**src/rtl/uart_rx_param.sv**
```systemverilog
// uart_rx_param: parametrised UART receiver with 2-FF synchroniser, false-start
// rejection, parity/framing/overrun status and a valid/ready output handshake.
//
// Parameters: DATA_BITS (5..9, LSB first), CLKS_PER_BIT (even, >= 4),
//             PARITY_MODE (0 none, 1 even, 2 odd), STOP_BITS (1 or 2).
// Optional build macro: UART_RX_MAJORITY_EN -- each bit decision becomes the
//   2-of-3 majority of rx_s at centre-1, centre, centre+1 (same latency).
//
// Ports:
//   clk        system clock, rising edge
//   rst        asynchronous active-low reset
//   rx_en      receiver enable; low forces IDLE and clears overrun
//   rx_data    asynchronous serial line, idle high
//   rx_ready   consumer accepts the current word
//   received   last received payload
//   rx_valid   received holds an unconsumed word
//   done       one-cycle pulse per completed frame
//   busy       frame in progress
//   parity_err parity mismatch on last frame
//   frame_err  a stop bit sampled low on last frame
//   overrun    frame completed while a word was still pending (sticky)
module uart_rx_param #(
    parameter int unsigned DATA_BITS    = 8,
    parameter int unsigned CLKS_PER_BIT = 16,
    parameter int unsigned PARITY_MODE  = 0,
    parameter int unsigned STOP_BITS    = 1
) (
    input  logic                 clk,
    input  logic                 rst,
    input  logic                 rx_en,
    input  logic                 rx_data,
    input  logic                 rx_ready,
    output logic [DATA_BITS-1:0] received,
    output logic                 rx_valid,
    output logic                 done,
    output logic                 busy,
    output logic                 parity_err,
    output logic                 frame_err,
    output logic                 overrun
);

    localparam int unsigned CNT_W = $clog2(CLKS_PER_BIT);
    localparam int unsigned BIT_W = $clog2(DATA_BITS + 1);

    localparam logic [CNT_W-1:0] CNT_MID   = CNT_W'(CLKS_PER_BIT / 2 - 1);
    localparam logic [CNT_W-1:0] CNT_END   = CNT_W'(CLKS_PER_BIT - 1);
    localparam logic [BIT_W-1:0] DATA_LAST = BIT_W'(DATA_BITS - 1);
    localparam logic [BIT_W-1:0] STOP_LAST = BIT_W'(STOP_BITS - 1);

    typedef enum logic [2:0] {
        IDLE   = 3'd0,
        START  = 3'd1,
        DATA   = 3'd2,
        PARITY = 3'd3,
        STOP   = 3'd4
    } state_t;

    state_t               state, state_n;
    logic [CNT_W-1:0]     cnt, cnt_n;
    logic [BIT_W-1:0]     bit_cnt, bit_cnt_n;
    logic [DATA_BITS-1:0] shreg, shreg_n;
    logic                 par_pend, par_pend_n;
    logic                 frm_pend, frm_pend_n;
    logic [DATA_BITS-1:0] received_n;
    logic                 rx_valid_n, done_n, busy_n;
    logic                 parity_err_n, frame_err_n, overrun_n;
    logic                 rx_m, rx_s, rx_d1;
    logic                 bit_s;
    logic                 parity_calc;
    logic                 complete;

    // Bit decision; rx_m is one cycle ahead of rx_s, rx_d1 one cycle behind.
`ifdef UART_RX_MAJORITY_EN
    assign bit_s = (rx_d1 & rx_s) | (rx_d1 & rx_m) | (rx_s & rx_m);
`else
    assign bit_s = rx_s;
`endif

    // Next-state and next-output logic.
    always_comb begin
        state_n      = state;
        cnt_n        = cnt + CNT_W'(1);
        bit_cnt_n    = bit_cnt;
        shreg_n      = shreg;
        par_pend_n   = par_pend;
        frm_pend_n   = frm_pend;
        received_n   = received;
        rx_valid_n   = rx_valid;
        done_n       = 1'b0;
        parity_err_n = parity_err;
        frame_err_n  = frame_err;
        overrun_n    = overrun;
        complete     = 1'b0;
        parity_calc  = (^shreg) ^ (PARITY_MODE == 2);

        if (rx_valid && rx_ready) begin
            rx_valid_n = 1'b0;
        end

        case (state)
            IDLE: begin
                cnt_n = '0;
                if (rx_en && rx_d1 && !rx_s) begin
                    state_n    = START;
                    bit_cnt_n  = '0;
                    par_pend_n = 1'b0;
                    frm_pend_n = 1'b0;
                end
            end
            START: begin
                if (cnt == CNT_MID) begin
                    cnt_n     = '0;
                    bit_cnt_n = '0;
                    // A line back high at the start-bit centre is a glitch.
                    state_n   = bit_s ? IDLE : DATA;
                end
            end
            DATA: begin
                if (cnt == CNT_END) begin
                    cnt_n     = '0;
                    shreg_n   = {bit_s, shreg[DATA_BITS-1:1]};
                    bit_cnt_n = bit_cnt + BIT_W'(1);
                    if (bit_cnt == DATA_LAST) begin
                        bit_cnt_n = '0;
                        state_n   = (PARITY_MODE != 0) ? PARITY : STOP;
                    end
                end
            end
            PARITY: begin
                if (cnt == CNT_END) begin
                    cnt_n      = '0;
                    par_pend_n = (bit_s != parity_calc);
                    state_n    = STOP;
                end
            end
            STOP: begin
                if (cnt == CNT_END) begin
                    cnt_n     = '0;
                    bit_cnt_n = bit_cnt + BIT_W'(1);
                    if (!bit_s) begin
                        frm_pend_n = 1'b1;
                    end
                    if (bit_cnt == STOP_LAST) begin
                        complete = 1'b1;
                        state_n  = IDLE;
                    end
                end
            end
            default: begin
                state_n = IDLE;
            end
        endcase

        if (!rx_en) begin
            // Abort: drop the frame, keep the last word and its flags.
            state_n   = IDLE;
            cnt_n     = '0;
            overrun_n = 1'b0;
        end else if (complete) begin
            received_n   = shreg;
            parity_err_n = par_pend;
            frame_err_n  = frm_pend | !bit_s;
            done_n       = 1'b1;
            if (rx_valid && !rx_ready) begin
                overrun_n = 1'b1;
            end
            rx_valid_n = 1'b1;
        end

        busy_n = (state_n != IDLE);
    end

    // State, synchroniser and output registers.
    always_ff @(posedge clk or negedge rst) begin
        if (!rst) begin
            state      <= IDLE;
            cnt        <= '0;
            bit_cnt    <= '0;
            shreg      <= '0;
            par_pend   <= 1'b0;
            frm_pend   <= 1'b0;
            received   <= '0;
            rx_valid   <= 1'b0;
            done       <= 1'b0;
            busy       <= 1'b0;
            parity_err <= 1'b0;
            frame_err  <= 1'b0;
            overrun    <= 1'b0;
            rx_m       <= 1'b1;
            rx_s       <= 1'b1;
            rx_d1      <= 1'b1;
        end else begin
            state      <= state_n;
            cnt        <= cnt_n;
            bit_cnt    <= bit_cnt_n;
            shreg      <= shreg_n;
            par_pend   <= par_pend_n;
            frm_pend   <= frm_pend_n;
            received   <= received_n;
            rx_valid   <= rx_valid_n;
            done       <= done_n;
            busy       <= busy_n;
            parity_err <= parity_err_n;
            frame_err  <= frame_err_n;
            overrun    <= overrun_n;
            rx_m       <= rx_data;
            rx_s       <= rx_m;
            rx_d1      <= rx_s;
        end
    end

endmodule

```
**config.mk**
```make
export PLATFORM = asap7
export DESIGN_NAME = uart_rx_param
export DESIGN_NICKNAME = d
export VERILOG_FILES = /design/src/rtl/uart_rx_param.sv
export SDC_FILE = /design/constraint.sdc
export NUM_CORES = 1
export LEC_CHECK = 0
export ABC_AREA = 1
export BUFFER_PORTS_ARGS = -buffer_cell BUFx3_ASAP7_75t_R
export CAP_MARGIN = 20
export CORE_ASPECT_RATIO = 0.8
export CORE_MARGIN = 3
export CORE_UTILIZATION = 60
export CORNER = BC
export CTS_CLUSTER_SIZE = 12
export DETAILED_ROUTE_END_ITERATION = 10
export HOLD_SLACK_MARGIN = 6.0
export PLACE_DENSITY = 0.84
export SETUP_SLACK_MARGIN = 50.0
export SYNTH_ARGS = -nofsm -noshare
export SYNTH_HDL_FRONTEND = slang
export SYNTH_SLANG_ARGS = --single-unit
```
**constraint.sdc**
```tcl
# times in ps, capacitances in fF
create_clock -name clk -period 220 [get_ports clk]
set_clock_uncertainty 15 [all_clocks]
set_input_delay 22 -clock clk [delete_from_list [all_inputs] [get_ports clk]]
set_output_delay 22 -clock clk [all_outputs]
set_load 1 [all_outputs]
```
**asap7_excerpts/config.mk**
```make
# Some lines of asap7/config.mk
# The design's config.mk overrides what is set with ?=.
export DONT_USE_CELLS          = *x1p*_ASAP7* *xp*_ASAP7*
export DONT_USE_CELLS          += SDF* ICG*
export PLACE_DENSITY ?= 0.60
export MIN_ROUTING_LAYER       ?= M2
export MIN_CLK_ROUTING_LAYER   ?= M4
export MAX_ROUTING_LAYER       ?= M7
```
**asap7_excerpts/tech.lef**
```lef
# Some lines of asap7/lef/asap7_tech_1x_201209.lef
LAYER M1
  TYPE ROUTING ;
  DIRECTION VERTICAL ;
  PITCH 0.036 ;
  WIDTH 0.018 ;
END M1
LAYER M2
  TYPE ROUTING ;
  DIRECTION HORIZONTAL ;
  WIDTH 0.018 ;
  PITCH 0.045 0.036 ;
END M2
LAYER M3
  TYPE ROUTING ;
  DIRECTION VERTICAL ;
  PITCH 0.036 ;
  WIDTH 0.018 ;
END M3
LAYER M4
  TYPE ROUTING ;
  DIRECTION HORIZONTAL ;
  PITCH 0.048 ;
  WIDTH 0.024 ;
END M4
LAYER M5
  TYPE ROUTING ;
  DIRECTION VERTICAL ;
  PITCH 0.048 ;
  WIDTH 0.024 ;
END M5
LAYER M6
  TYPE ROUTING ;
  DIRECTION HORIZONTAL ;
  PITCH 0.064 ;
  WIDTH 0.032 ;
END M6
LAYER M7
  TYPE ROUTING ;
  DIRECTION VERTICAL ;
  PITCH 0.064 ;
  WIDTH 0.032 ;
  TYPE ROUTING ;
  DIRECTION VERTICAL ;
END M7
# Some lines of asap7/lef/asap7sc7p5t_28_R_1x_220121a.lef
SITE asap7sc7p5t
  CLASS CORE ;
  SIZE 0.054 BY 0.270 ;
END asap7sc7p5t
```
**asap7_excerpts/setRC.tcl**
```tcl
# Some lines of asap7/setRC.tcl
# kohm/um and fF/um, for estimates until the routed wires are extracted.
set_layer_rc -layer M2 -resistance 4.62311E-02 -capacitance 1.84542E-01
set_layer_rc -layer M3 -resistance 3.63251E-02 -capacitance 1.53955E-01
set_layer_rc -layer M4 -resistance 2.03083E-02 -capacitance 1.89434E-01
set_layer_rc -layer M5 -resistance 1.93005E-02 -capacitance 1.71593E-01
set_layer_rc -layer M6 -resistance 1.18619E-02 -capacitance 1.76146E-01
set_layer_rc -layer M7 -resistance 1.25311E-02 -capacitance 1.47030E-01
set_wire_rc -signal -resistance 3.23151E-02 -capacitance 1.73323E-01
set_wire_rc -clock -resistance 5.13971E-02 -capacitance 1.44549E-01
```
**asap7_excerpts/cells.lib**
```liberty
/* Parts of the Liberty data used for synthesis and timing (excerpt, values as in the source).
   Cells: for some kinds of gate, the type with the most total area after synthesis of the first
   run. It also covers part of the worst setup path after layout of the first run. Delay tables are
   given for some arcs of that path, cut to the rows and columns near its slews and loads. Of an
   arc's conditions, only those that set its delay on the path are kept. Further tables are
   examples, with their first few index points only. All files have the units and conditions of the
   first. Other cells, attributes and tables are omitted. */
/* asap7/lib/NLDM/asap7sc7p5t_AO_RVT_FF_nldm_211120.lib.gz */
library (asap7sc7p5t_AO_RVT_FF_nldm_211120) {
  delay_model : table_lookup;
  capacitive_load_unit (1,ff);
  leakage_power_unit : "1pW";
  time_unit : "1ps";
  voltage_unit : "1V";
  nom_temperature : 0;
  nom_voltage : 0.77;
  operating_conditions (PVT_0P77V_0C) {
    process : 1;
    temperature : 0;
    voltage : 0.77;
  }
  lu_table_template (delay_template_7x7_x1) {
    variable_1 : input_net_transition;
    variable_2 : total_output_net_capacitance;
  }
  cell (AO21x1_ASAP7_75t_R) {
    area : 0.08748;
    leakage_power () {
      value : 82.0151;
    }
    pin (Y) {
      direction : output;
      function : "(A1 * A2) + (B)";
    }
    pin (A1) {
      direction : input;
      capacitance : 0.620008;
      rise_capacitance : 0.620008;
      fall_capacitance : 0.611597;
    }
    pin (A2) {
      direction : input;
      capacitance : 0.634173;
      rise_capacitance : 0.634173;
      fall_capacitance : 0.634001;
    }
    pin (B) {
      direction : input;
      capacitance : 0.634463;
      rise_capacitance : 0.626818;
      fall_capacitance : 0.634463;
    }
  }
  cell (AO21x2_ASAP7_75t_R) {
    area : 0.10206;
    pin (Y) {
      direction : output;
      function : "(A1 * A2) + (B)";
      timing () {
        related_pin : "B";
        timing_sense : positive_unate;
        timing_type : combinational;
        when : "(!A1 * A2)";
        cell_fall (delay_template_7x7_x1) {
          index_1 ("20, 40, 80");
          index_2 ("5.76, 11.52");
          values ( \
            "28.1465, 35.3374", \
            "32.0717, 39.3803", \
            "37.9979, 45.4387" \
          );
        }
      }
    }
    pin (A1) {
      direction : input;
      capacitance : 0.619635;
      rise_capacitance : 0.619635;
      fall_capacitance : 0.612907;
    }
    pin (A2) {
      direction : input;
      capacitance : 0.635558;
      rise_capacitance : 0.635482;
      fall_capacitance : 0.635558;
    }
    pin (B) {
      direction : input;
      capacitance : 0.635811;
      rise_capacitance : 0.628616;
      fall_capacitance : 0.635811;
    }
  }
}
/* asap7/lib/NLDM/asap7sc7p5t_INVBUF_RVT_FF_nldm_220122.lib.gz */
library (asap7sc7p5t_INVBUF_RVT_FF_nldm_211120) {
  lu_table_template (delay_template_7x7_x1) {
    variable_1 : input_net_transition;
    variable_2 : total_output_net_capacitance;
  }
  power_lut_template (power_template_7x7_x1) {
    variable_1 : input_transition_time;
    variable_2 : total_output_net_capacitance;
  }
  cell (BUFx3_ASAP7_75t_R) {
    area : 0.08748;
    pin (Y) {
      direction : output;
      function : "A";
      timing () {
        related_pin : "A";
        timing_sense : positive_unate;
        timing_type : combinational;
        cell_fall (delay_template_7x7_x1) {
          index_1 ("5, 10, 20");
          index_2 ("1.44, 2.88");
          values ( \
            "12.1753, 13.7857", \
            "13.7892, 15.4008", \
            "16.8735, 18.4813" \
          );
        }
      }
    }
    pin (A) {
      direction : input;
      capacitance : 0.693513;
      rise_capacitance : 0.693366;
      fall_capacitance : 0.693513;
    }
  }
  cell (INVx1_ASAP7_75t_R) {
    area : 0.04374;
    leakage_power () {
      value : 32.6162;
    }
    pin (Y) {
      direction : output;
      function : "!A";
      internal_power () {
        related_pin : "A";
        rise_power (power_template_7x7_x1) {
          index_1 ("5, 10, 20");
          index_2 ("0.72, 1.44");
          values ( \
            "0.156114, 0.160783", \
            "0.150311, 0.153121", \
            "0.152338, 0.153436" \
          );
        }
      }
    }
    pin (A) {
      direction : input;
      capacitance : 0.683716;
      rise_capacitance : 0.683678;
      fall_capacitance : 0.683716;
    }
  }
  cell (INVx3_ASAP7_75t_R) {
    area : 0.0729;
    pin (Y) {
      direction : output;
      function : "!A";
      timing () {
        related_pin : "A";
        timing_sense : negative_unate;
        timing_type : combinational;
        cell_rise (delay_template_7x7_x1) {
          index_1 ("10, 20, 40");
          index_2 ("2.88, 5.76, 11.52");
          values ( \
            "7.24391, 9.95335, 15.153", \
            "9.47072, 13.0249, 18.538", \
            "12.661, 17.4437, 24.6843" \
          );
        }
      }
    }
    pin (A) {
      direction : input;
      capacitance : 1.95945;
      rise_capacitance : 1.95867;
      fall_capacitance : 1.95945;
    }
  }
}
/* asap7/lib/NLDM/asap7sc7p5t_OA_RVT_FF_nldm_211120.lib.gz */
library (asap7sc7p5t_OA_RVT_FF_nldm_211120) {
  lu_table_template (delay_template_7x7_x1) {
    variable_1 : input_net_transition;
    variable_2 : total_output_net_capacitance;
  }
  cell (OAI21x1_ASAP7_75t_R) {
    area : 0.11664;
    pin (Y) {
      direction : output;
      function : "(!A1 * !A2) + (!B)";
      timing () {
        related_pin : "A2";
        timing_sense : negative_unate;
        timing_type : combinational;
        cell_rise (delay_template_7x7_x1) {
          index_1 ("5, 10, 20");
          index_2 ("0.72, 1.44");
          values ( \
            "7.62249, 9.5004", \
            "8.79694, 10.7015", \
            "10.6223, 12.7978" \
          );
        }
      }
    }
    pin (A1) {
      direction : input;
      capacitance : 1.23921;
      rise_capacitance : 1.23921;
      fall_capacitance : 1.22492;
    }
    pin (A2) {
      direction : input;
      capacitance : 1.07892;
      rise_capacitance : 1.07761;
      fall_capacitance : 1.07892;
    }
    pin (B) {
      direction : input;
      capacitance : 1.37889;
      rise_capacitance : 1.37827;
      fall_capacitance : 1.37889;
    }
  }
}
/* asap7/lib/NLDM/asap7sc7p5t_SIMPLE_RVT_FF_nldm_211120.lib.gz */
library (asap7sc7p5t_SIMPLE_RVT_FF_nldm_250407) {
  lu_table_template (delay_template_7x7) {
    variable_1 : input_net_transition;
    variable_2 : total_output_net_capacitance;
  }
  cell (NAND2x1_ASAP7_75t_R) {
    area : 0.08748;
    cell_leakage_power : 73.0228;
    leakage_power () {
      value : 73.0228;
    }
    pin (Y) {
      direction : output;
      function : "(!A) + (!B)";
    }
    pin (A) {
      direction : input;
      capacitance : 1.07898;
      rise_capacitance : 1.07898;
      fall_capacitance : 1.04531;
    }
    pin (B) {
      direction : input;
      capacitance : 1.08055;
      rise_capacitance : 1.07894;
      fall_capacitance : 1.08055;
    }
  }
  cell (NOR2x1_ASAP7_75t_R) {
    area : 0.08748;
    cell_leakage_power : 45.8729;
    leakage_power () {
      value : 45.8729;
    }
    pin (Y) {
      direction : output;
      function : "(!A * !B)";
    }
    pin (A) {
      direction : input;
      capacitance : 1.08944;
      rise_capacitance : 1.05275;
      fall_capacitance : 1.08944;
    }
    pin (B) {
      direction : input;
      capacitance : 1.10419;
      rise_capacitance : 1.10419;
      fall_capacitance : 1.10223;
    }
  }
  cell (NOR2x2_ASAP7_75t_R) {
    area : 0.1458;
    pin (Y) {
      direction : output;
      function : "(!A * !B)";
      timing () {
        related_pin : "B";
        timing_sense : negative_unate;
        timing_type : combinational;
        cell_rise (delay_template_7x7) {
          index_1 ("20, 40, 80");
          index_2 ("2.88, 5.76");
          values ( \
            "12.0381, 16.54", \
            "15.2468, 21.14", \
            "19.5049, 27.2185" \
          );
        }
      }
    }
    pin (A) {
      direction : input;
      capacitance : 2.10831;
      rise_capacitance : 2.03878;
      fall_capacitance : 2.10831;
    }
    pin (B) {
      direction : input;
      capacitance : 2.22658;
      rise_capacitance : 2.22658;
      fall_capacitance : 2.22236;
    }
  }
}
/* asap7/lib/NLDM/asap7sc7p5t_SEQ_RVT_FF_nldm_220123.lib */
library (asap7sc7p5t_SEQ_RVT_FF_nldm_220123) {
  lu_table_template (delay_template_7x7) {
    variable_1 : input_net_transition;
    variable_2 : total_output_net_capacitance;
  }
  power_lut_template (passive_power_template_7x1) {
    variable_1 : input_transition_time;
  }
  cell (DFFASRHQNx1_ASAP7_75t_R) {
    area : 0.37908;
    leakage_power () {
      value : 190.671;
    }
    pin (QN) {
      direction : output;
      function : "IQN";
      timing () {
        related_pin : "CLK";
        timing_sense : non_unate;
        timing_type : rising_edge;
        cell_fall (delay_template_7x7) {
          index_1 ("20, 40");
          index_2 ("1.44, 2.88, 5.76, 11.52");
          values ( \
            "44.7739, 51.0991, 60.73, 76.2625", \
            "48.9207, 55.2367, 64.8754, 80.4174" \
          );
        }
      }
    }
    pin (CLK) {
      direction : input;
      capacitance : 0.503152;
      rise_capacitance : 0.503152;
      fall_capacitance : 0.502958;
      internal_power () {
        when : "(!D * !RESETN * !SETN * !QN)";
        rise_power (passive_power_template_7x1) {
          index_1 ("5, 10, 20");
          values ( \
            "0.3345, 0.32966, 0.324972" \
          );
        }
      }
    }
    pin (D) {
      direction : input;
      capacitance : 0.623429;
      rise_capacitance : 0.623429;
      fall_capacitance : 0.620511;
    }
    pin (RESETN) {
      direction : input;
      capacitance : 0.802909;
      rise_capacitance : 0.802909;
      fall_capacitance : 0.800303;
    }
    pin (SETN) {
      direction : input;
      capacitance : 1.16446;
      rise_capacitance : 1.16211;
      fall_capacitance : 1.16446;
    }
    ff (IQN,IQNN) {
      clear : "!SETN";
      clocked_on : "CLK";
      next_state : "!D";
      preset : "!RESETN";
    }
  }
}
```
# [Yosys cells after proc, flatten, opt, wreduce, memory -nomap -nowiden]
# Cells that the tools add are included.
[classes] add_sub_neg=2 n_eq_ne=16 mux=37 n_bitwise=1 reduce_logical=20
[op_table] cell="$mux 4" count=8
[op_table] cell="$mux 3" count=8
[op_table] cell="$pmux 4 s4" count=1
[op_table] cell="$mux 1" count=15
[op_table] cell="$pmux 3 s5" count=1
[op_table] cell="$ne 2x2->1 const B" count=6
[op_table] cell="$pmux 4 s3" count=1
[op_table] cell="$add 4x1->4 const B" count=2
[op_table] cell="$eq 4x3->1 const B" count=2
[op_table] cell="$reduce_xor 8->1" count=1
[op_table] cell="$eq 3x2->1 const B" count=2
[op_table] cell="$reduce_and 2->1" count=3
[op_table] cell="$reduce_and 5->1" count=1
[op_table] cell="$eq 4x4->1 const B" count=1
[op_table] cell="$logic_and 1x1->1" count=4
[op_table] cell="$logic_not 4->1" count=1
[op_table] cell="$ne 2x1->1 const B" count=2
[op_table] cell="$pmux 1 s2" count=2
[op_table] cell="$reduce_and 4->1" count=1
[op_table] cell="$reduce_bool 2->1" count=2
[op_table] cell="$reduce_bool 4->1" count=1
[op_table] cell="$eq 3x1->1 const B" count=1
[op_table] cell="$eq 3x3->1 const B" count=1
[op_table] cell="$logic_not 3->1" count=1
[op_table] cell="7 further kinds" count=8
[totals] regBits=38 input_bits=5 output_inout_bits=14 wordCells=92

# [Depth between registers and ports, before layout]
# Gate-level depths: netlist of the first run.
[logic_depth] ltp_word=6 depth_mapped=9

# [Worst setup path after synthesis of the first run]
# OpenSTA, ideal clock, no wires.
[synth_path] path_type="reg2reg" start="register cnt[0]" end="register received[7]" setup_ps=14.6 arrival_time_ps=171.9 required_time_ps=190.4 path_slack_ps=18.5 path_stages_with_launch=9 path_buffers=1 period_less_slack_ps=201.5 path_cell_list="DFFASRHQNx1 > NOR2x2 > NAND2x2 > NOR2x2 > NAND2x2 > NOR2x2 > BUFx6f > NOR2x1 > AO21x2"
[synth_via] elab_chain_cells=4
[synth_lines] item="start: declaration" line_no="59" source="logic [CNT_W-1:0] cnt, cnt_n;"
[synth_lines] item="start signal: assignment" line_no="194" source="cnt <= cnt_n;"
[synth_lines] item="$eq 4x4->1" line_no="137" source="if (cnt == CNT_END) begin"
[synth_lines] item="$mux 1" line_no="137"
[synth_lines] item="$mux 1" line_no="100" source="case (state)"
[synth_lines] item="$reduce_and 2->1 (no source line)"
[synth_lines] item="end signal: assignment" line_no="199" source="received <= received_n;"
[synth_lines] item="end: declaration" line_no="33" source="output logic [DATA_BITS-1:0] received,"
# No other way between the ends.
# A chain may end at the register's enable or synchronous reset.

# [Final worst setup path of the first run]
[layout_path] start="register cnt[1]" end="register bit_cnt[3]"
[layout_via] elab_chain_cells=3
[layout_lines] item="$eq 4x4->1 / $eq 4x3->1 (equally long branches)" line_no="119, 137, 111"
[layout_lines] item="$ne 2x2->1 (no source line)"
[layout_lines] item="$reduce_and 5->1 (no source line) (*)"
[layout_lines] item="end signal: assignment" line_no="195" source="bit_cnt <= bit_cnt_n;"
[layout_lines] item="end: declaration" line_no="60" source="logic [BIT_W-1:0] bit_cnt, bit_cnt_n;"
# Every way passes the cells marked *; elsewhere a longest branch is shown, timed or not.

# [Cells and area after synthesis of the first run, for the excerpt's cell types]
[synth_cells_by_type] lib_cell="DFFASRHQNx1" count=38 area_um2=14.405
[synth_cells_by_type] lib_cell="INVx1" count=49 area_um2=2.143
[synth_cells_by_type] lib_cell="NAND2x1" count=22 area_um2=1.925
[synth_cells_by_type] lib_cell="AO21x1" count=18 area_um2=1.575
[synth_cells_by_type] lib_cell="NOR2x1" count=17 area_um2=1.487
[synth_cells_by_type] lib_cell="OAI21x1" count=9 area_um2=1.050
[synth_cells_by_type] lib_cell="NOR2x2" count=3 area_um2=0.437
[synth_cells_by_type] lib_cell="BUFx3" count=2 area_um2=0.175
[synth_cells_by_type] lib_cell="AO21x2" count=1 area_um2=0.102
[synth_cells_by_type] lib_cell="INVx3" count=1 area_um2=0.073
[synth_cells_by_type] lib_cell="types not in the excerpt (21)" count=66 area_um2=7.494
[synth_cells_by_type] lib_cell="total" count=226 area_um2=30.866

# [Cell delays on the worst setup path of the routed design of the first run]
# With extracted wires. A load is pins plus wire; the timer also models wire resistance, so a delay can differ from the table's value at that load.
[layout_path_start] path_type="reg2reg" launch_clock_arrival_ps=37.8
[layout_arcs] lib_cell="DFFASRHQNx1" arc="CLK -> QN" edge_in_out="rise -> fall" input_wire_delay_ps=0.0 input_transition_ps=23.0 fanout=2 load_fF=3.46 arc_delay_ps=53.4 t_out_ps=91.2
[layout_arcs] lib_cell="NOR2x2" arc="B -> Y" edge_in_out="fall -> rise" input_wire_delay_ps=0.7 input_transition_ps=30.7 fanout=2 load_fF=3.09 arc_delay_ps=14.0 t_out_ps=105.9
[layout_arcs] lib_cell="NAND2x2" arc="A -> Y" edge_in_out="rise -> fall" input_wire_delay_ps=0.3 input_transition_ps=18.3 fanout=2 load_fF=3.79 arc_delay_ps=10.1 t_out_ps=116.3
[layout_arcs] lib_cell="BUFx3" arc="A -> Y" edge_in_out="fall -> fall" input_wire_delay_ps=0.4 input_transition_ps=15.5 fanout=2 load_fF=1.90 arc_delay_ps=15.9 t_out_ps=132.6
[layout_arcs] lib_cell="INVx1" arc="A -> Y" edge_in_out="fall -> rise" input_wire_delay_ps=0.3 input_transition_ps=7.0 fanout=1 load_fF=1.14 arc_delay_ps=6.9 t_out_ps=139.8
[layout_arcs] lib_cell="AOI21x1" arc="A2 -> Y" edge_in_out="rise -> fall" input_wire_delay_ps=0.1 input_transition_ps=9.1 fanout=2 load_fF=1.82 arc_delay_ps=9.1 t_out_ps=149.0
[layout_arcs] lib_cell="AO21x2" arc="B -> Y" edge_in_out="fall -> fall" input_wire_delay_ps=0.2 input_transition_ps=20.1 fanout=4 load_fF=6.87 arc_delay_ps=28.9 t_out_ps=178.0
[layout_arcs] lib_cell="INVx3" arc="A -> Y" edge_in_out="fall -> rise" input_wire_delay_ps=1.3 input_transition_ps=22.9 fanout=3 load_fF=4.74 arc_delay_ps=12.2 t_out_ps=191.6
[layout_arcs] lib_cell="NAND2x2" arc="A -> Y" edge_in_out="rise -> fall" input_wire_delay_ps=0.2 input_transition_ps=15.8 fanout=2 load_fF=2.70 arc_delay_ps=8.6 t_out_ps=200.3
[layout_arcs] lib_cell="OAI21x1" arc="A2 -> Y" edge_in_out="fall -> rise" input_wire_delay_ps=0.4 input_transition_ps=14.6 fanout=1 load_fF=1.26 arc_delay_ps=11.1 t_out_ps=211.9
[layout_path_end] arrival_time_ps=212.1 required_time_ps=228.9 path_slack_ps=16.8

==> flow_metrics.tcl, run 1 <==
set metrics [dict create \
    status "completed" \
    critPathCaptureType "flip-flop" \
    arrival_ps 212 \
    pwr-share-seq 0.467 \
    clk_pin_slew_ps 23 \
    final_core_util 0.858 \
    clock_sinks 38 \
    leakagePower_nw 24.0 \
    wl_um 639 \
    synth.area.top_cells "DFFASRHQNx1 (47%), INVx1 (6.9%), NAND2x1 (6.2%)" \
    h-tree-depth 2 \
    hpwl_um 417 \
    avgRoutedWirePerCell_um 1.73 \
    tightest_slew_ps 136 \
    clock-root-buffer "BUFx2" \
    synth_area_um2 30.9 \
    drt_pre_antenna_iters 3 \
    dieHeight_um 12.4 \
    die_area_um2 174 \
    cap_violations 0 \
    netlist_instances 226 \
    finalPower_mw 0.412 \
    internal_power_mw 0.273 \
    min_period_ps 203 \
    grt_usage 0.0450 \
    slew_viol_final 0 \
    yosys_warnings 1 \
    place_area_um2 35.5 \
    maxSlewHeadroom 0.576 \
    ys_types 31 \
    synth_fa_ha_area_frac 0.00425 \
    synth_comb_area_leader "simple AND/OR/NAND/NOR gates" \
    area_growth_pct 31.9 \
    cts_buffers 5 \
    hold_ws_ps 4.88 \
    port_buffers 18 \
    ys_seq_area_frac 0.467 \
    nets 331 \
    crit_fanout 4 \
    swShare 0.337 \
    hold_class "in2async" \
    m3_length_um 313 \
    via_per_inst 6.04 \
    cts_max_path_buffers 2 \
    worstSkewPairLatency_ps 38 \
    via_count 2230 \
    core_um2 47.5 \
    m2_length_um 233 \
    ys_ff_latch 38 \
    syn_area_per_cell_um2 0.137 \
    dr.first_iter.drc_count 47 \
    wl_m4_um 81 \
    cp_data_required_time_ps 229 \
    tritoncts "done" \
    p_comb_frac 0.218 \
    timing_hold_violations_final 0 \
    antennaDiodeCount 0 \
    antenna_left 0 \
    rsz0062_at_grt "true" \
    drc 0 \
    grt_pass1_vias 2070 \
    layout_commonest_cell "INVx1" \
    finalSetupViolations 0 \
    yosysTopAreaCellShare 0.467 \
    startpoint_type "flip-flop" \
    synth_compound_area_frac 0.150 \
    rows 22 \
    p_sw_mw 0.139 \
    die_w_um 14.0 \
    grt_max_degree 39 \
    gp_congestion 0.525 \
    fin_area_um2 40.7 \
    yosys.area.top_type "DFFASRHQNx1" \
    final_layout_size_suffix_gt1_frac 0.348 \
    start_util 0.650 \
    mostFrequentLayoutCells "INVx1 (45), DFFASRHQNx1 (38), TIEHIx1 (38), BUFx3 (38), AO21x1 (17)" \
    clock.fmax_mhz 4920 \
    ir_worst_vdd_v 0.00393 \
    grt_pass1_wl_mm 1.02 \
    tns_ps 0 \
    synth_xor_area_frac 0.0468 \
    gr-total-overflow 0 \
    power_frac_clock 0.315 \
    io_pins 19 \
    criticalPathCategory "reg2reg" \
    final_min_period_over_clock_period 0.923 \
    nFillCells 209 \
    synth_simple_gate_area_share 0.238 \
    p_per_area_mw_per_mm2 10100 \
]
## through the flow
| step | worst slack [ps] | instances |
|---|---|---|
| global route | 13.7 | 369 |
| detailed placement | 9.60 | 324 |
| CTS | 21.7 | 363 |
| global placement | 12.8 | 324 |
| floorplan | 19.5 | 263 |
| finish | 16.8 | 369 |
## cells by family (layout without fill, tap and decap cells)
logic type	count (synthesis)	after routing
flip-flops	38	38
AO/OA/AOI/OAI	43	43
buffers and inverters	58	120
XOR/XNOR	9	9
other	1	38
adder cells (fa/ha/maj)	1	1
AND/OR/NAND/NOR	76	76
## cells in the mapped netlist
cell type / n
NOR2x1: 17
NAND2x2: 2
INVx3: 1
OA21x2: 2
NAND2x1: 22
OR4x1: 1
BUFx3: 2
OR3x1: 1
OAI21x1: 9
TIEHIx1: 1
AOI221x1: 1
AO21x1: 18
AND2x2: 6
NOR2x2: 3
AOI22x1: 1
INVx1: 49
INVx2: 2
XNOR2x2: 3
OR2x2: 1
AOI21x1: 9
BUFx6f: 1
AND4x1: 2
NAND3x1: 2
AO21x2: 1
OAI22x1: 2
NOR3x1: 3
DFFASRHQNx1: 38
MAJx2: 1
BUFx2: 3
AND3x1: 16
XOR2x2: 6
## sequential cells by signal, indices dropped and copies added (netlist names)
name / flops
rx_valid: 1
frm_pend: 1
done: 1
bit_cnt: 4
rx_m: 1
shreg: 8
overrun: 1
state: 3
parity_err: 1
received: 8
busy: 1
frame_err: 1
par_pend: 1
rx_d1: 1
cnt: 4
bit_s: 1
## path summary, 6_finish.rpt
| kind | slack [ps] | from | cells after the start | endpoint |
|---|---|---|---|---|
| setup reg to reg | 17 | cnt[1] | 9 | bit_cnt[3] |
| setup / recovery | 17 | cnt[1] | 9 | bit_cnt[3] |
| min in group clk | 10 | rx_ready | 5 | rx_valid |
| hold / removal | 5 | rst | 3 | received[2] |
| max in group asynchronous | 121 | rst | 3 | rx_m |
| hold reg to reg | 14 | rx_m | 1 | bit_s |
## power groups by stage
stage                     registers, mW  logic [mW]  clock network [mW]
after floorplan                   0.197      0.0562                   0
after global placement            0.199      0.0722                   0
after detailed placement          0.199      0.0727                   0
after CTS                         0.192      0.0859               0.131
after global routing              0.193      0.0952               0.138
final                             0.192      0.0899               0.130
## layout make-up
type                            instances  area (µm²)  share of cell area
Clock buffer                            6       0.539              0.0132
Inverter                               52        2.45              0.0602
Multi-Input combinational cell        129        14.4               0.353
Sequential cell                        38        14.4               0.354
Tap cell                               44        1.28              0.0315
Tie cell                               38        1.66              0.0408
Timing Repair Buffer                   62        6.02               0.148
## per-layer routing
metal	track usage	vias up	part of all wire
M1	-	854	-
M2	0.102	1217	0.36
M3	0.0876	146	0.49
M4	0.0184	13	0.13
M5	0.00962	0	0.017
M6	0	0	0
M7	0	-	0
## worst max-delay path: stages, from the launching register on
cell         delay (ps)
DFFASRHQNx1          53
NOR2x2               14
NAND2x2              10
BUFx3                16
INVx1                 7
AOI21x1               9
AO21x2               29
INVx3                12
NAND2x2               9
OAI21x1              11
## what timing repair did
action | in CTS | in global routing
resized for setup | 26 | 3
endpoints found under the setup margin | 31 | 32
hold endpoints to repair | 47 | 0
hold buffers | 10 | 0
setup buffers | 22 | 6
pin swaps | 22 | 9
gates cloned | 1 | 0
Note: power is estimated with default switching activity, not from simulation.
==> inputs of run 2 (changes only) <==
--- a/config.mk
+++ b/config.mk
@@ -16,7 +16,9 @@
 export DETAILED_ROUTE_END_ITERATION = 10
 export HOLD_SLACK_MARGIN = 6.0
 export PLACE_DENSITY = 0.84
+export RECOVER_POWER = 100
 export SETUP_SLACK_MARGIN = 50.0
+export SLEW_MARGIN = 20
 export SYNTH_ARGS = -nofsm -noshare
 export SYNTH_HDL_FRONTEND = slang
 export SYNTH_SLANG_ARGS = --single-unit
==> constraint.sdc (replaced) <==
# times in ps, capacitances in fF
create_clock -name clk -period 210 [get_ports clk]
set_clock_uncertainty 15 [all_clocks]
set_input_delay 21 -clock clk [delete_from_list [all_inputs] [get_ports clk]]
set_output_delay 21 -clock clk [all_outputs]
set_load 1 [all_outputs]
==> run 2 against run 1 <==
Net effect: first-iteration DRC count shrank 19%; flip-flop and latch count is the same; core utilization shrank 0.74 points; routed wire length shrank 9.2%; count of clock-buffer cells in the layout grew 1; sequential share of layout area grew 0.31 points; register-to-register slack lost 12 ps; critical path type unchanged; final area shrank 0.86%.
==> flow_metrics.tcl, run 2 (synthesized netlist as in run 1, its figures left out) <==
set metrics [dict create \
    hpwl_um 406 \
    clk_pin_slew_ps 25 \
    wl_um 580 \
    grt_max_degree 39 \
    core_um2 47.5 \
    area_growth_pct 30.8 \
    start_util 0.650 \
    arrival_ps 217 \
    rows 22 \
    final_min_period_over_clock_period 0.978 \
    fin_ws_ps 4.67 \
    nets 330 \
    final_layout_size_suffix_gt1_frac 0.359 \
    h-tree-depth 2 \
    port_buffers 18 \
    rsz0062_at_grt "true" \
    drt_pre_antenna_iters 3 \
    maxSlewHeadroom 0.609 \
    die_w_um 14.0 \
    slowest_stage "DFFASRHQNx1" \
    timing_hold_violations_final 0 \
    place_ws_ps -0.0922 \
    crit_fanout 8 \
    cts_max_path_buffers 2 \
    status "completed" \
    worst-path-buf-inv 4 \
    tritoncts "done" \
    critPathTopFamily "buffers and inverters" \
    crit_path_frequent_cell "BUFx2" \
    fin_area_um2 40.4 \
    worstHoldStart "rx_ready" \
    slowest_delay_ps 57 \
    criticalPathCategory "reg2reg" \
    tightest_slew_ps 125 \
    critPathCaptureType "flip-flop" \
    avgRoutedWirePerCell_um 1.57 \
    p_per_area_mw_per_mm2 11700 \
    finalPower_mw 0.473 \
    crit_chain "INVx2 -> NOR2x1 -> NAND2x1 -> INVx1 -> BUFx2 -> BUFx2 -> AND3x1 -> AO21x1" \
    startpoint_type "flip-flop" \
    leakagePower_nw 22.9 \
    ir_worst_vdd_v 0.00508 \
    finalSetupViolations 0 \
    cp_data_required_time_ps 222 \
    min_period_ps 205 \
    layout_commonest_cell "INVx1" \
    drc 0 \
    cts_buffers 5 \
    worstReg2RegStart "state[2]" \
    gp_congestion 0.520 \
    tns_ps 0 \
    mostFrequentLayoutCells "INVx1 (44), BUFx2 (39), DFFASRHQNx1 (38), TIEHIx1 (38), BUFx3 (21)" \
    io_pins 19 \
    grt_pass1_wl_um 953 \
    dr.first_iter.drc_count 38 \
    clock_sinks 38 \
    clock.fmax_mhz 4870 \
    die_area_um2 174 \
    clock-root-buffer "BUFx2" \
    antennaDiodeCount 0 \
    grt_usage 0.0419 \
    slew_viol_final 0 \
    gr-total-overflow 0 \
    antenna_left 0 \
    worstSkewPairLatency_ps 39 \
    via_count 2163 \
    via_per_inst 5.85 \
    place_area_um2 36.1 \
    hold_class "in2reg" \
    top_regs "received: 8 flops, shreg: 8 flops" \
    cap_violations 0 \
    dieHeight_um 12.4 \
    grt_pass1_vias 1971 \
    crit_start "state[2]" \
]
## run 2: cell count changes in the layout (fill, tap and decap cells not counted), sizes merged
cell,before,now
INV,52,53
## run 2: path summary, 6_finish.rpt
kind	endpoint	slack, ps	depth (start not counted)
hold / removal	rx_valid	7	5
min in group asynchronous	done	8	3
hold reg to reg	bit_s	15	1
setup / recovery	shreg[0]	5	8
max in group asynchronous	rx_m	117	3
setup reg to reg	shreg[0]	5	8
## run 2: per-stage QoR
| stage | hold slack [ps] | utilization | std cells |
|---|---|---|---|
| 2_1_floorplan | -19.8 | - | 263 |
| 3_3_place_gp | 6.28 | 0.760 | 330 |
| 5_1_grt | 6.38 | 0.850 | 370 |
| 4_1_cts | 6.62 | 0.844 | 365 |
| 6_report | 7.24 | 0.850 | 370 |
| 3_5_place_dp | 6.34 | 0.760 | 330 |
## run 2: routing by layer
layer / vias to the layer above / part of all wire / wire [µm] / global-route usage
M1: 854 / - / - / -
M2: 1185 / 0.40 / 234 / 0.101
M3: 112 / 0.47 / 270 / 0.0770
M4: 12 / 0.11 / 64 / 0.0164
M5: 0 / 0.019 / 11 / 0.00892
M6: 0 / 0 / 0 / 0
M7: - / 0 / 0 / 0
## run 2: timing repair
item	4_1_cts	5_1_grt
endpoints found under the hold margin	47	0
setup endpoints to repair	33	33
hold buffers	10	0
resized for setup	22	7
setup buffers	17	4
pin swaps	24	17
gates cloned	0	1
## run 2: worst min-delay path: stages
cell and delay, ps:
BUFx2 10, BUFx3 11, BUFx2 11, OR2x2 16, NAND2x2 6
## run 2: cell type report
cell class | instances | area [µm²]
inverters | 52 | 2.46
fillers | 217 | 7.10
clock buffers | 7 | 0.773
clock inverters | 1 | 0.0875
flip-flops and latches | 38 | 14.4
well taps | 44 | 1.28
multi-input cells | 129 | 14.6
tie cells | 38 | 1.66
repair buffers | 61 | 5.13
## run 2: power by group
| group | total (mW) | internal, mW | leakage (nW) | switching, mW |
|---|---|---|---|---|
| Clock | 0.180 | 0.0888 | 0.663 | 0.0917 |
| Combinational | 0.0902 | 0.0383 | 18.2 | 0.0519 |
| Sequential | 0.203 | 0.191 | 4.09 | 0.0111 |
| Total | 0.473 | 0.318 | 22.9 | 0.155 |
==> inputs of run 3 (changes only) <==
--- a/config.mk
+++ b/config.mk
@@ -15,6 +15,7 @@
 export CTS_CLUSTER_SIZE = 12
 export DETAILED_ROUTE_END_ITERATION = 10
 export HOLD_SLACK_MARGIN = 6.0
+export MAX_ROUTING_LAYER = M5
 export PLACE_DENSITY = 0.84
 export RECOVER_POWER = 100
 export SETUP_SLACK_MARGIN = 50.0
==> run 3 against run 2 <==
Net effect: critical path depth shrank 2; core utilization shrank 0.74 points; cell count grew 0.27%; first-iteration DRC count grew 32%; sequential share of layout area grew 0.31 points; register-to-register slack gained 6 ps; combinational power shrank 1%; routed wire length shrank 2.4%; count of clock-buffer cells in the layout is the same; sequential power is essentially flat; critical endpoint is now bit_cnt[1].
==> flow_metrics.tcl, run 3 (synthesized netlist as in run 1, its figures left out) <==
set metrics [dict create \
    clock-root-buffer "BUFx2" \
    grt_pass1_wl_um 892 \
    gp_congestion 0.555 \
    grt_pass1_vias 1955 \
    status "completed" \
    gr-total-overflow 0 \
    critPathCaptureType "flip-flop" \
    dieHeight_um 12.4 \
    clock.fmax_mhz 5020 \
    tns_ps 0 \
    drt_pre_antenna_iters 4 \
    finalNonFillerCells 371 \
    dr.first_iter.drc_count 50 \
    min_period_ps 199 \
    nets 331 \
    internal_power_mw 0.318 \
    finalSetupViolations 0 \
    rsz0062_at_grt "true" \
    p_per_area_mw_per_mm2 11800 \
    leakagePower_nw 22.5 \
    regArea_um2 14.4 \
    cts_max_path_buffers 2 \
    hold_class "in2async" \
    drc 0 \
    maxSlewHeadroom 0.595 \
    tightest_slew_ps 130 \
    crit_chain "BUFx2 -> AND3x2 -> OAI21x1 -> NAND3x1 -> NOR3x1 -> NOR2x1" \
    layout_commonest_cell "INVx1" \
    final_core_util 0.843 \
    grt_usage 0.0508 \
    final_min_period_over_clock_period 0.948 \
    hpwl_um 410 \
    die_w_um 14.0 \
    power_frac_clock 0.385 \
    core_um2 47.5 \
    clk_pin_slew_ps 27 \
    slew_viol_final 0 \
    tritoncts "done" \
    io_pins 19 \
    slowest_delay_ps 55 \
    swShare 0.326 \
    arrival_ps 211 \
    cp_data_required_time_ps 222 \
    worst-path-buf-inv 1 \
    p_comb_frac 0.189 \
    wl_um 566 \
    die_area_um2 174 \
    via_per_inst 5.66 \
    place_ws_ps 0.729 \
    timing_hold_violations_final 0 \
    antennaDiodeCount 0 \
    worstSkewPairLatency_ps 39 \
    critPathTopFamily "simple AND/OR/NAND/NOR gates" \
    grt_max_degree 39 \
    final_layout_size_suffix_gt1_frac 0.352 \
    slowest_stage "DFFASRHQNx1" \
    multiInputGateArea_um2 14.1 \
    top_regs "received: 8 flops, shreg: 8 flops" \
    crit_fanout 4 \
    antenna_left 0 \
    pwr-share-seq 0.426 \
    hold_ws_ps 5.73 \
    port_buffers 18 \
    nFillCells 227 \
    cap_violations 0 \
    mostFrequentLayoutCells "INVx1 (41), BUFx2 (39), DFFASRHQNx1 (38), TIEHIx1 (38), BUFx3 (22)" \
    via_count 2100 \
    cts_buffers 5 \
    fin_ws_ps 10.9 \
    h-tree-depth 2 \
    criticalPathCategory "reg2reg" \
    clock_sinks 38 \
    area_growth_pct 29.7 \
    p_sw_mw 0.154 \
    dp.cells 330 \
    startpoint_type "flip-flop" \
    ir_worst_vdd_v 0.00446 \
    rows 22 \
    start_util 0.650 \
    avgRoutedWirePerCell_um 1.53 \
]
==> run 3: changes by cell type in the layout (fill, tap and decap cells not counted), moves of 2 or more <==
cell / change
NOR2x2: -4
NOR2x1: +4
NAND2x1: +2
INVx2: +3
INVx1: -3
NAND2x2: -2
==> run 3: repair_timing <==
item                                   CTS  global route
pin swaps                               15             6
setup endpoints to repair               33            34
cloned                                   0             1
endpoints found under the hold margin   49             0
gates resized for setup                 15            11
hold buffers                            13             0
setup buffers                           14             5
==> run 3: routing by layer <==
layer,global-route usage,up-vias,wire length (µm)
M1,-,857,-
M2,0.0947,1101,225
M3,0.0703,130,258
M4,0.0168,12,69
M5,0.00822,0,12
M6,-,0,0
M7,-,-,0
==> run 3: cell type report <==
cell class | count | share of cell area
Clock buffer | 7 | 0.0193
Clock inverter | 1 | 0.00219
Inverter | 52 | 0.0623
Multi-Input combinational cell | 129 | 0.352
Sequential cell | 38 | 0.360
Tap cell | 44 | 0.0321
Tie cell | 38 | 0.0415
Timing Repair Buffer | 62 | 0.130
==> run 3: power groups by stage <==
stage	registers (mW)	clock network [mW]	logic (mW)
2_1_floorplan	0.207	0	0.0589
3_3_place_gp	0.207	0	0.0803
3_5_place_dp	0.207	0	0.0812
4_1_cts	0.201	0.182	0.0887
5_1_grt	0.202	0.189	0.0945
6_report	0.201	0.182	0.0893
==> run 3: final timing paths <==
kind / to / cells past startpoint / slack, ps / start
setup reg to reg: bit_cnt[1] / 6 / 11 / state[2]
hold reg to reg: bit_s / 1 / 15 / rx_m
setup / recovery: bit_cnt[1] / 6 / 11 / state[2]
min in group clk: cnt[1] / 4 / 9 / rx_en
max in group asynchronous: rx_m / 3 / 116 / rst
hold / removal: done / 3 / 6 / rst
==> run 3: per-stage QoR <==
stage	area [µm²]	total power, mW
floorplan	32.8	0.266
global placement	36.1	0.287
detailed placement	36.1	0.288
CTS	39.5	0.472
global route	40.0	0.486
finish	40.0	0.472
==> run 3: tightest hold or removal path, delay by kind of cell <==
kind,cells,cell delay [ps]
buffers and inverters,3,69
